## src/rtl/ps2_pkg.sv

```systemverilog
// Shared definitions for the PS/2 keyboard receiver: frame FSM encoding,
// prefix scan codes and the frame validity rule.
package ps2_pkg;

  typedef logic [7:0] scan_code_t;

  typedef enum logic [1:0] {
    ST_IDLE,
    ST_DATA,
    ST_PARITY,
    ST_STOP
  } frame_state_t;

  localparam scan_code_t PS2_EXT_CODE   = 8'hE0;
  localparam scan_code_t PS2_BREAK_CODE = 8'hF0;

  // A frame is good when data plus parity hold an odd number of ones and the
  // stop bit is high.
  function automatic logic frame_ok(input scan_code_t data, input logic parity,
                                    input logic stop);
    return (^{data, parity}) & stop;
  endfunction

endpackage

```

## src/rtl/ps2_keyboard_rx_if.sv

```systemverilog
// Key event bus produced by ps2_keyboard_rx: decoded key events plus an
// error strobe for malformed or abandoned frames.
interface ps2_keyboard_rx_if;
  import ps2_pkg::*;

  logic       key_valid;
  scan_code_t key_code;
  logic       key_extended;
  logic       key_release;
  logic       rx_error;

  modport master (
    output key_valid,
    output key_code,
    output key_extended,
    output key_release,
    output rx_error
  );

  modport slave (
    input key_valid,
    input key_code,
    input key_extended,
    input key_release,
    input rx_error
  );

endinterface

```

## src/rtl/ps2_line_filter.sv

```systemverilog
// Two-flop synchronizer followed by a run-length filter for one PS/2 line;
// the filtered output only follows the line after FILTER_LEN equal samples.
module ps2_line_filter #(
  parameter int FILTER_LEN = 8
) (
  input  logic clk,
  input  logic reset_n,
  input  logic line_raw,
  output logic line_filt
);

  localparam int CNT_W = (FILTER_LEN > 1) ? $clog2(FILTER_LEN) : 1;

  logic [1:0]       sync_q;
  logic [CNT_W-1:0] run_cnt;

  // Both stages reset high so an idle line is seen as idle right after reset.
  always_ff @(posedge clk or negedge reset_n) begin
    if (!reset_n) begin
      sync_q <= 2'b11;
    end else begin
      // NOTE: sequential state uses non-blocking assignments so every flop
      // samples the pre-edge value of its neighbours, independent of order.
      sync_q <= {sync_q[0], line_raw};
    end
  end

  // run_cnt counts consecutive synchronized samples that disagree with the
  // current output; the output flips on the FILTER_LEN-th one.
  always_ff @(posedge clk or negedge reset_n) begin
    if (!reset_n) begin
      line_filt <= 1'b1;
      run_cnt   <= '0;
    end else if (sync_q[1] == line_filt) begin
      run_cnt <= '0;
    end else if (run_cnt == CNT_W'(FILTER_LEN - 1)) begin
      line_filt <= sync_q[1];
      run_cnt   <= '0;
    end else begin
      run_cnt <= run_cnt + 1'b1;
    end
  end

endmodule

```

## src/rtl/ps2_keyboard_rx.sv

```systemverilog
// PS/2 keyboard receiver: filters both lines, frames 11-bit words on falling
// filtered clock edges, enforces an inter-edge timeout and decodes E0/F0 prefixes.
module ps2_keyboard_rx
  import ps2_pkg::*;
#(
  parameter int FILTER_LEN     = 8,
  parameter int TIMEOUT_CYCLES = 100000
) (
  input  logic              clk,
  input  logic              reset_n,
  input  logic              ps2_clk,
  input  logic              ps2_data,
  ps2_keyboard_rx_if.master key_if
);

  localparam int TMO_W = (TIMEOUT_CYCLES > 1) ? $clog2(TIMEOUT_CYCLES) : 1;

  logic clk_filt;
  logic data_filt;
  logic clk_filt_d;
  logic sample;

  frame_state_t state, state_next;
  logic [2:0]   bit_cnt, bit_cnt_next;
  scan_code_t   shift_q, shift_next;
  logic         parity_q, parity_next;
  logic [TMO_W-1:0] tmo_cnt;
  logic         timeout;
  logic         byte_ok;
  logic         frame_err;

  logic         ext_flag;
  logic         rel_flag;
  logic         key_valid_q;
  scan_code_t   key_code_q;
  logic         key_extended_q;
  logic         key_release_q;
  logic         rx_error_q;

  ps2_line_filter #(.FILTER_LEN(FILTER_LEN)) u_clk_filter (
    .clk       (clk),
    .reset_n   (reset_n),
    .line_raw  (ps2_clk),
    .line_filt (clk_filt)
  );

  ps2_line_filter #(.FILTER_LEN(FILTER_LEN)) u_data_filter (
    .clk       (clk),
    .reset_n   (reset_n),
    .line_raw  (ps2_data),
    .line_filt (data_filt)
  );

  always_ff @(posedge clk or negedge reset_n) begin
    if (!reset_n) clk_filt_d <= 1'b1;
    else          clk_filt_d <= clk_filt;
  end

  assign sample  = clk_filt_d & ~clk_filt;
  assign timeout = (state != ST_IDLE) && !sample &&
                   (tmo_cnt == TMO_W'(TIMEOUT_CYCLES - 1));

  always_ff @(posedge clk or negedge reset_n) begin
    if (!reset_n) begin
      state    <= ST_IDLE;
      bit_cnt  <= '0;
      shift_q  <= '0;
      parity_q <= 1'b0;
    end else begin
      state    <= state_next;
      bit_cnt  <= bit_cnt_next;
      shift_q  <= shift_next;
      parity_q <= parity_next;
    end
  end

  always_comb begin
    // NOTE: every output of this block gets a default first, so no path
    // through the case statement can leave one unassigned and infer a latch.
    state_next   = state;
    bit_cnt_next = bit_cnt;
    shift_next   = shift_q;
    parity_next  = parity_q;
    byte_ok      = 1'b0;
    frame_err    = 1'b0;

    if (timeout) begin
      state_next   = ST_IDLE;
      bit_cnt_next = '0;
      shift_next   = '0;
      frame_err    = 1'b1;
    end else if (sample) begin
      unique case (state)
        ST_IDLE: begin
          if (!data_filt) begin
            state_next   = ST_DATA;
            bit_cnt_next = '0;
          end else begin
            frame_err = 1'b1;
          end
        end
        ST_DATA: begin
          shift_next   = {data_filt, shift_q[7:1]};
          bit_cnt_next = bit_cnt + 3'd1;
          if (bit_cnt == 3'd7) state_next = ST_PARITY;
        end
        ST_PARITY: begin
          parity_next = data_filt;
          state_next  = ST_STOP;
        end
        ST_STOP: begin
          state_next = ST_IDLE;
          if (frame_ok(shift_q, parity_q, data_filt)) byte_ok   = 1'b1;
          else                                        frame_err = 1'b1;
        end
        default: state_next = ST_IDLE;
      endcase
    end
  end

  // Idle-time watchdog; only runs while a frame is in progress.
  always_ff @(posedge clk or negedge reset_n) begin
    if (!reset_n) begin
      tmo_cnt <= '0;
    end else if (state == ST_IDLE || sample || timeout) begin
      tmo_cnt <= '0;
    end else begin
      tmo_cnt <= tmo_cnt + 1'b1;
    end
  end

  // Prefix decoder and output registers. Errors and accepted bytes come from
  // exclusive FSM paths, so key_valid and rx_error can never coincide.
  always_ff @(posedge clk or negedge reset_n) begin
    if (!reset_n) begin
      ext_flag       <= 1'b0;
      rel_flag       <= 1'b0;
      key_valid_q    <= 1'b0;
      key_code_q     <= '0;
      key_extended_q <= 1'b0;
      key_release_q  <= 1'b0;
      rx_error_q     <= 1'b0;
    end else begin
      key_valid_q <= 1'b0;
      rx_error_q  <= 1'b0;
      if (frame_err) begin
        rx_error_q <= 1'b1;
        ext_flag   <= 1'b0;
        rel_flag   <= 1'b0;
      end else if (byte_ok) begin
        if (shift_q == PS2_EXT_CODE) begin
          ext_flag <= 1'b1;
        end else if (shift_q == PS2_BREAK_CODE) begin
          rel_flag <= 1'b1;
        end else begin
          key_valid_q    <= 1'b1;
          key_code_q     <= shift_q;
          key_extended_q <= ext_flag;
          key_release_q  <= rel_flag;
          ext_flag       <= 1'b0;
          rel_flag       <= 1'b0;
        end
      end
    end
  end

  assign key_if.key_valid    = key_valid_q;
  assign key_if.key_code     = key_code_q;
  assign key_if.key_extended = key_extended_q;
  assign key_if.key_release  = key_release_q;
  assign key_if.rx_error     = rx_error_q;

endmodule

```

## src/flat_wrapper.sv

```systemverilog
// flat-port wrapper written by rule: the top's interface ports become plain ports
module ps2_keyboard_rx_flat import ps2_pkg::*;
#(
  parameter int FILTER_LEN     = 8,
  parameter int TIMEOUT_CYCLES = 100000
)
  (clk, reset_n, ps2_clk, ps2_data, key_if_key_valid, key_if_key_code, key_if_key_extended, key_if_key_release, key_if_rx_error);
  ps2_keyboard_rx_if key_if_i ();
  input  logic clk;
  input  logic reset_n;
  input  logic ps2_clk;
  input  logic ps2_data;
  output wire logic [$bits(key_if_i.key_valid)-1:0] key_if_key_valid;
  output wire logic [$bits(key_if_i.key_code)-1:0] key_if_key_code;
  output wire logic [$bits(key_if_i.key_extended)-1:0] key_if_key_extended;
  output wire logic [$bits(key_if_i.key_release)-1:0] key_if_key_release;
  output wire logic [$bits(key_if_i.rx_error)-1:0] key_if_rx_error;
  assign key_if_key_valid = key_if_i.key_valid;
  assign key_if_key_code = key_if_i.key_code;
  assign key_if_key_extended = key_if_i.key_extended;
  assign key_if_key_release = key_if_i.key_release;
  assign key_if_rx_error = key_if_i.rx_error;
  ps2_keyboard_rx #(.FILTER_LEN(FILTER_LEN), .TIMEOUT_CYCLES(TIMEOUT_CYCLES)) u_core (.clk(clk), .reset_n(reset_n), .ps2_clk(ps2_clk), .ps2_data(ps2_data), .key_if(key_if_i));
endmodule
```

## config.mk

```make
export PLATFORM = ihp-sg13g2
export DESIGN_NAME = ps2_keyboard_rx_flat
export DESIGN_NICKNAME = d
export VERILOG_FILES = /design/src/rtl/ps2_pkg.sv /design/src/rtl/ps2_keyboard_rx_if.sv /design/src/rtl/ps2_line_filter.sv /design/src/rtl/ps2_keyboard_rx.sv /design/src/flat_wrapper.sv
export SDC_FILE = /design/constraint.sdc
export NUM_CORES = 1
export LEC_CHECK = 0
export ABC_AREA = 1
export BUFFER_PORTS_ARGS = -buffer_cell sg13g2_buf_2
export CAP_MARGIN = 10
export CORE_AREA = 20 20 118 121
export DETAILED_ROUTE_END_ITERATION = 10
export DIE_AREA = 0 0 138 141
export GPL_ROUTABILITY_DRIVEN = 0
export MAX_ROUTING_LAYER = Metal4
export PLACE_DENSITY_LB_ADDON = 0.12
export SKIP_CTS_REPAIR_TIMING = 1
export SYNTH_ARGS = -nofsm -noshare
export SYNTH_HDL_FRONTEND = slang
export SYNTH_SLANG_ARGS = --single-unit
```

## constraint.sdc

```tcl
create_clock -name clk -period 3.2 [get_ports clk]
set_input_delay 0.32 -clock clk [delete_from_list [all_inputs] [get_ports clk]]
set_output_delay 0.32 -clock clk [all_outputs]
set_load 0.01 [all_outputs]
```

==> flow_summary.yaml, run 1 <==
run_status:
  status: "finished, violations left"
  violations: "fanout limit"
timing:
  hold_viol_final: 0
  period_share: 0.5030
  relSlewSlack: 0.8154
  tightest_slew_ns: 0.4630
  finalSetupViolations: 0
  hold_ws_ns: 0.09674
  rsz0062_at_grt: "false"
  fmax_mhz: 621.3
  drv_slew: 0
  fin_setup_tns_ns: 0
  worst_slack_ns: 1.590
  fin_crit_ns: 1.610
  skew_ns: 0.003039
  drv_fanout: 1
finish:
  num-nets-final: 331
  drive_gt1_frac: 0.1208
  diodes: 0
  fillCellCount: 538
  final_cell_mix: "dfrbpq_1 (58), inv_1 (52), nand2_1 (45), nor2_1 (40), o21ai_1 (23)"
  final_common_cell: "dfrbpq_1"
  area_growth_pct: 13.56
grt:
  overflow: 0
  grt_max_degree: 17
  grt_pass1_wl_mm: 10.88
  grt_use_total: 0.07055
  antenna_found_initial: 0
  grt_pass1_vias: 2029
route:
  wl_mm: 6.238
  final_antenna_net_count: 0
  drc: 0
  vias: 1872
  post_drt_via_cell_ratio: 5.656
  wl_per_cell_microns: 18.85
  drtPass1Iterations: 4
  drtIter0Drc: 55
worst_setup_path:
  rr_startpoint: "u_core.tmo_cnt[0]"
  path_cells: "nand2_2 > nor3_2 > nand2_2 > nor2_2 > nand2_2 > nor3_2 > nand4_1 > nor3_2 > nand3_1 > nand2_1 > nor2_1"
  cp_slowest_stage_delay_ns: 0.29
  crit_required_ns: 3.42
  cp_top_family: "simple AND/OR/NAND/NOR gates"
  worst-path-buf-inv: 0
  crit_type: "flop to flop"
  cp-start-kind: "flop"
  crit_start: "u_core.tmo_cnt[0]"
  crit_path_top_delay_cell: "nand4_1"
  crit_arrival_ns: 1.83
  crit_path_end_kind: "flop"
  path_max_fanout: 5
placement:
  dpl_worst_slack_ns: 1.581
  port-buffer-count: 15
  dp_hpwl_mm: 4.649
floorplan:
  die_h_microns: 141
  io_pins: 16
  taps: 0
  die_x_microns: 138
  dieArea_sq_um: 19460
  initial_core_util: 0.4875
  num_rows: 26
  core-area_sq_um: 9576
logic_synthesis:
  syn-cell-area_sq_um: 4668
  ys_seq_area_frac: 0.6086
  yosysUniqueCellTypes: 22
  synth-seq-cells: 58
  synth_warnings: 1
  synth_cells: 283
  syn_avg_cell_area_sq_um: 16.50
  syn_nets: 287
min_path:
  min_path_type: "primary input to flop"
  hold_start: "ps2_data"
pwr:
  vdd_ir_drop_max_mv: 3.473
  power-per-cell-area_nw_per_um2: 369.9
  power.total_mw: 1.961
  p_leak_nw: 291.1
clock_tree:
  cts_tree: "built"
  clock-sinks: 58
  clk_pin_slew_ns: 0.03
  ctsHtreeMaxLevel: 4
  clockBufferDepth: 2
  cts_root_buf: "buf_4"
  cts_inserted_buffers: 17
  clkLatencyLatePin_ns: 0.33
flow_run:
  maxCapViolCount: 0
[report_power, final]
group,internal [mW],total [mW],switching [mW]
combinational,0.0826,0.225,0.142
clock,0.381,0.586,0.205
sequential,1.11,1.15,0.0374
[layer usage]
layer,GRT usage,wire [microns],part of all wire
Metal2,0.1144,3198,0.51
Metal3,0.09004,3014,0.48
Metal4,0,25,0.0040
Metal5,-,0,0
[per-stage QoR]
step	std cells	instance area [sq um]	utilization
2_1_floorplan	283	4668	-
3_3_place_gp	308	4877	0.5093
3_5_place_dp	308	4877	0.5093
4_1_cts	331	5302	0.5536
5_1_grt	331	5302	0.5536
6_report	331	5302	0.5536
[registers in the layout, indices dropped and copies added (netlist names)]
register and cells:
u_core.bit_cnt 3, u_core.clk_filt_d 1, u_core.ext_flag 1, u_core.key_if.key_code 8, u_core.key_if.key_extended 1, u_core.key_if.key_release 1, u_core.key_if.key_valid 1, u_core.key_if.rx_error 1
u_core.parity_q 1, u_core.rel_flag 1, u_core.shift_q 8, u_core.state 2, u_core.tmo_cnt 17, u_core.u_clk_filter.line_filt 1, u_core.u_clk_filter.run_cnt 3, u_core.u_clk_filter.sync_q 2
u_core.u_data_filter.line_filt 1, u_core.u_data_filter.run_cnt 3, u_core.u_data_filter.sync_q 2
[cells by family after synthesis]
kind of cell | after synthesis | share of synthesized area
xor+xnor | 9 | 0.02798
flops | 58 | 0.6086
buf+inv | 50 | 0.05985
mux | 1 | 0.003887
simple gates | 134 | 0.2390
compound gates | 31 | 0.06062
[area by class of cell]
cell class / instances / area [sq um] / area share
multi-input cells: 175 / 1548 / 0.2919
inverters: 46 / 250.4 / 0.04723
clock inverters: 6 / 32.66 / 0.006160
repair buffers: 29 / 237.7 / 0.04483
clock buffers: 17 / 391.9 / 0.07392
flip-flops and latches: 58 / 2841 / 0.5359
[synth_stat cells, drive strengths merged]
cell type / count / area [sq um]
inv: 46 / 250.4
nor2: 41 / 301.2
nand4: 4 / 43.55
a21oi: 7 / 63.50
xor2: 2 / 29.03
nor2b: 2 / 18.14
nor4: 2 / 32.66
nand2b: 4 / 36.29
dfrbpq: 58 / 2841
nand2: 48 / 359.3
and3: 1 / 12.70
nor3: 24 / 239.5
buf: 4 / 29.03
o21ai: 23 / 208.7
mux2: 1 / 18.14
xnor2: 7 / 101.6
nand3: 8 / 72.58
a22oi: 1 / 10.85
[final timing paths]
kind	end	depth (start not counted)	slack (ns)
max	u_core.tmo_cnt[16]	11	1.59
min	u_core.u_data_filter.sync_q[0]	2	0.1
max reg2reg	u_core.tmo_cnt[16]	11	1.59
min reg2reg	u_core.u_data_filter.sync_q[1]	0	0.20
max in group asynchronous	u_core.tmo_cnt[8]	4	2.22
min in group asynchronous	u_core.u_data_filter.line_filt	1	0.22
(Power assumes the default switching activity.)
==> inputs of run 2 (changes only) <==
==> constraint.sdc (replaced) <==
create_clock -name clk -period 1.3 [get_ports clk]
set_input_delay 0.13 -clock clk [delete_from_list [all_inputs] [get_ports clk]]
set_output_delay 0.13 -clock clk [all_outputs]
set_load 0.01 [all_outputs]
==> flow_summary.yaml, run 2 (synthesis gave the netlist of run 1 again) <==
pwr:
  power.net_switching_mw: 1.046
  comb_power_share: 0.141
  p_leak_nw: 259.7
  power.total_mw: 5.109
  seq_power_share: 0.553
  vdd_ir_drop_max_mv: 7.394
  swShare: 0.2048
  p_int_mw: 4.062
  power-per-cell-area_nw_per_um2: 852.7
  pwr-share-clk: 0.306
floorplan:
  io_pins: 16
  core-area_sq_um: 9576
  num_rows: 26
  die_x_microns: 138
  dieArea_sq_um: 19460
  initial_core_util: 0.4875
  die_h_microns: 141
  taps: 0
route:
  wl_metal4_microns: 118
  wl_mm: 7.134
  drc: 0
  wl_metal3_mm: 3.203
  vias: 2078
  final_antenna_net_count: 0
  post_drt_via_cell_ratio: 5.342
  drtIter0Drc: 97
  wl_metal2_mm: 3.812
  wl_per_cell_microns: 18.34
  drtPass1Iterations: 4
worst_setup_path:
  crit_path_end_kind: "flop"
  crit_required_ns: 1.51
  cp-start-kind: "flop"
  path_cells: "nand2_2 > nor3_2 > nand2_2 > nor2_2 > nand2_2 > nor3_2 > nand4_1 > buf_4 > nor4_2 > nor2_1 > nor2_1"
  cp_common_cell: "nand2_2"
  crit_path_top_delay_cell: "dfrbpq_1"
  crit_arrival_ns: 1.59
  path_max_fanout: 4
  cp_slowest_stage_delay_ns: 0.19
  crit_type: "flop to flop"
clock_tree:
  cts_tree: "built"
  clkLatencyLatePin_ns: 0.33
  clk_pin_slew_ns: 0.03
  clockBufferDepth: 2
  ctsHtreeMaxLevel: 4
  cts_root_buf: "buf_4"
  clock-sinks: 58
  cts_inserted_buffers: 17
timing:
  skew_ns: 0.004456
  drv_slew: 0
  fin_crit_ns: 1.374
  rsz0062_at_grt: "true"
  relSlewSlack: 0.9044
  drv_fanout: 1
  tightest_slew_ns: 0.2397
  period_share: 1.057
  fmax_mhz: 728.0
  worst_slack_ns: -0.07363
  finalSetupViolations: 4
  fin_setup_tns_ns: -0.2313
  hold_viol_final: 0
finish:
  area_growth_pct: 28.33
  diodes: 0
  drive_gt1_frac: 0.2211
  top_register: "u_core.tmo_cnt"
  final_util: 0.6256
  final_common_cell: "dfrbpq_1"
  largest_reg_flops: 17
  final_cell_mix: "dfrbpq_1 (54), buf_1 (52), inv_1 (48), nand2_1 (37), nor2_1 (34)"
  num-nets-final: 380
  fin_area_sq_um: 5991
grt:
  grt_pass1_vias: 2118
  grt_use_total: 0.07412
  overflow: 0
  grt_pass1_wl_mm: 11.51
  grt_max_degree: 17
  antenna_found_initial: 0
run_status:
  status: "finished, violations left"
  violations: "fanout limit, setup timing"
flow_run:
  maxCapViolCount: 0
placement:
  placed_area_sq_um: 5138
  port-buffer-count: 15
  dp_hpwl_mm: 4.995
min_path:
  min_path_type: "primary input to asynchronous set/reset pin"
[run 2: cell types whose count changed in the layout (fill, tap and decap cells not counted), moves of 6 or more]
cell	delta
buf_1	+38
buf_2	+8
nand2_1	-8
nand2_2	+8
buf_8	+7
nor2_1	-6
nor2_2	+6
[run 2: metrics by stage]
| step | std cells | setup WS [ns] | hold WS [ns] |
|---|---|---|---|
| after CTS | 369 | -0.1171 | -0.1059 |
| final | 389 | -0.07363 | 0.03299 |
| after detailed placement | 337 | -0.09481 | 0.1857 |
| after global routing | 389 | -0.1911 | 0.01893 |
| after global placement | 337 | -0.03870 | 0.1857 |
| after floorplan | 283 | -0.02068 | 0.1808 |
[run 2: path summary, 6_finish.rpt]
kind	startpoint	endpoint	slack (ns)	depth (start not counted)
worst min-delay path	reset_n	u_core.u_data_filter.run_cnt[2]	0.03	1
worst max-delay path	u_core.tmo_cnt[1]	u_core.tmo_cnt[16]	-0.07	11
min in group clk	u_core.u_data_filter.sync_q[0]	u_core.u_data_filter.sync_q[1]	0.19	0
worst min register to register	u_core.u_data_filter.sync_q[0]	u_core.u_data_filter.sync_q[1]	0.19	0
worst max register to register	u_core.tmo_cnt[1]	u_core.tmo_cnt[16]	-0.07	11
max in group asynchronous	reset_n	u_core.tmo_cnt[4]	0.85	3
[run 2: critical path: cells and delay by family, from the launching register on]
kind | cells | cell delay (ns)
buffers and inverters | 1 | 0.12
flip-flops | 1 | 0.19
AND/OR/NAND/NOR | 10 | 0.96
[run 2: routing by layer]
metal	track usage	up-vias	part of all wire
Metal5	-	-	0
Metal4	0	0	0.017
Metal3	0.08915	23	0.45
Metal2	0.1276	911	0.53
Metal1	-	1144	-
[run 2: layout make-up]
class,count,area [sq um]
clock buffer,26,457.2
clock inverter,6,32.66
fill,494,3585
inverter,46,257.6
multi-input combinational,175,1633
sequential,58,2849
timing repair buffer,78,762.0
[run 2: power groups by stage]
stage	Sequential (mW)	Clock, mW	Combinational, mW
after floorplan	2.84	0	0.409
after global placement	2.84	0	0.644
after detailed placement	2.85	0	0.649
after CTS	2.82	1.60	0.655
after global routing	2.84	1.69	0.820
final	2.83	1.56	0.720
==> inputs of run 3 (changes only) <==
--- a/config.mk
+++ b/config.mk
@@ -14,6 +14,7 @@
 export GPL_ROUTABILITY_DRIVEN = 0
 export MAX_ROUTING_LAYER = Metal4
 export PLACE_DENSITY_LB_ADDON = 0.12
+export SETUP_SLACK_MARGIN = 0.4
 export SKIP_CTS_REPAIR_TIMING = 1
 export SYNTH_ARGS = -nofsm -noshare
 export SYNTH_HDL_FRONTEND = slang
==> flow_summary.yaml, run 3 (synthesis gave the netlist of run 1 again) <==
floorplan:
  core-area_sq_um: 9576
  initial_core_util: 0.4875
  die_h_microns: 141
  num_rows: 26
  die_x_microns: 138
  taps: 0
  dieArea_sq_um: 19460
  io_pins: 16
worst_setup_path:
  path_cells: "nand2_2 > nor3_2 > buf_1 > buf_2 > and3_1 > nand2_2 > buf_8 > nand3_1 > o21ai_1 > nor2_2 > nand4_1 > o21ai_1"
  cp-start-kind: "flop"
  crit_path_end_kind: "flop"
  cp_slowest_stage_delay_ns: 0.19
  crit_type: "flop to flop"
  path_depth: 12
  crit_required_ns: 1.50
  reg2regPathDepth: 12
  worst-path-buf-inv: 3
  crit_path_top_delay_cell: "dfrbpq_2"
  cp_top_family: "simple AND/OR/NAND/NOR gates"
  crit_arrival_ns: 1.59
  path_max_fanout: 5
clock_tree:
  cts_root_buf: "buf_4"
  clkLatencyLatePin_ns: 0.33
  clk_pin_slew_ns: 0.03
  clock-sinks: 58
  ctsHtreeMaxLevel: 4
  cts_inserted_buffers: 17
  cts_tree: "built"
  clockBufferDepth: 2
pwr:
  power.total_mw: 5.282
  p_leak_nw: 248.3
  comb_power_share: 0.166
  power-per-cell-area_nw_per_um2: 842.9
  pwr-share-clk: 0.297
  swShare: 0.2140
  seq_power_share: 0.537
  vdd_ir_drop_max_mv: 13.82
  p_int_mw: 4.152
  power.net_switching_mw: 1.130
timing:
  fmax_mhz: 721.7
  relSlewSlack: 0.9241
  worst_slack_ns: -0.08568
  tightest_slew_ns: 0.1903
  finalSetupViolations: 15
  hold_viol_final: 0
  drv_fanout: 1
  rsz0062_at_grt: "true"
  drv_slew: 0
  fin_crit_ns: 1.386
  skew_ns: 0.007342
  hold_ws_ns: 0.1229
  period_share: 1.066
finish:
  num-nets-final: 393
  final_common_cell: "buf_1"
  diodes: 0
  drive_gt1_frac: 0.2985
  largest_reg_flops: 17
  final_cell_mix: "buf_1 (62), dfrbpq_1 (52), inv_1 (43), nor2_1 (30), nand2_1 (30)"
  area_growth_pct: 34.24
  top_register: "u_core.tmo_cnt"
grt:
  grt_pass1_wl_mm: 11.78
  antenna_found_initial: 0
  grt_util_metal2: 0.1394
  grt_pass1_vias: 2087
  grt_max_degree: 17
  grt_use_metal4: 0
  grt_use_total: 0.07565
  overflow: 0
  gr-usage-metal3: 0.08430
  grt-busiest-layer: "Metal2"
flow_run:
  maxCapViolCount: 0
route:
  wl_per_cell_microns: 19.31
  drtPass1Iterations: 4
  drtIter0Drc: 108
  drc: 0
  final_antenna_net_count: 0
  wl_mm: 7.764
  post_drt_via_cell_ratio: 5.299
  vias: 2130
run_status:
  status: "finished, violations left"
  violations: "fanout limit, setup timing"
min_path:
  min_path_type: "primary input to asynchronous set/reset pin"
placement:
  port-buffer-count: 15
  dp_hpwl_mm: 4.996
==> run 3: worst paths after layout <==
path                                                from                       endpoint  slack [ns]
max                                    u_core.tmo_cnt[0]                u_core.state[1]       -0.09
min in group clk           u_core.u_clk_filter.sync_q[0]  u_core.u_clk_filter.sync_q[1]        0.20
max reg2reg                            u_core.tmo_cnt[0]                u_core.state[1]       -0.09
min reg2reg                u_core.u_clk_filter.sync_q[0]  u_core.u_clk_filter.sync_q[1]        0.20
min                                              reset_n                u_core.state[0]        0.12
max in group asynchronous                        reset_n              u_core.shift_q[0]        0.86
==> run 3: per-layer routing <==
metal | vias up | wire [microns] | part of all wire
Metal1 | 1176 | - | -
Metal2 | 925 | 4420 | 0.57
Metal3 | 29 | 3198 | 0.41
Metal4 | 0 | 144 | 0.019
Metal5 | - | 0 | 0
==> run 3: final cells by class <==
type / count / area [sq um]
sequential: 58 / 2852
timing repair buffer: 91 / 883.6
clock buffer: 26 / 457.2
inverter: 46 / 277.6
fill: 471 / 3309
clock inverter: 6 / 32.66
multi-input combinational: 175 / 1764
==> run 3: stage by stage <==
stage / TNS (ns) / cell area [sq um] / util / worst slack (ns) / instances
floorplan: -0.02341 / 4821 / - / -0.02051 / 283
global placement: 0 / 5157 / 0.5385 / 0.003431 / 328
detailed placement: -0.01195 / 5157 / 0.5385 / -0.01195 / 328
CTS: -0.08921 / 5646 / 0.5896 / -0.03533 / 360
global route: -3.414 / 6267 / 0.6544 / -0.2359 / 402
finish: -0.7129 / 6267 / 0.6544 / -0.08568 / 402
==> run 3: power by group through the flow <==
stage	clock network (mW)	registers, mW	logic (mW)
after floorplan	0	2.85	0.513
after global placement	0	2.85	0.693
after detailed placement	0	2.86	0.700
after CTS	1.60	2.83	0.704
after global routing	1.67	2.85	0.965
final	1.57	2.84	0.878
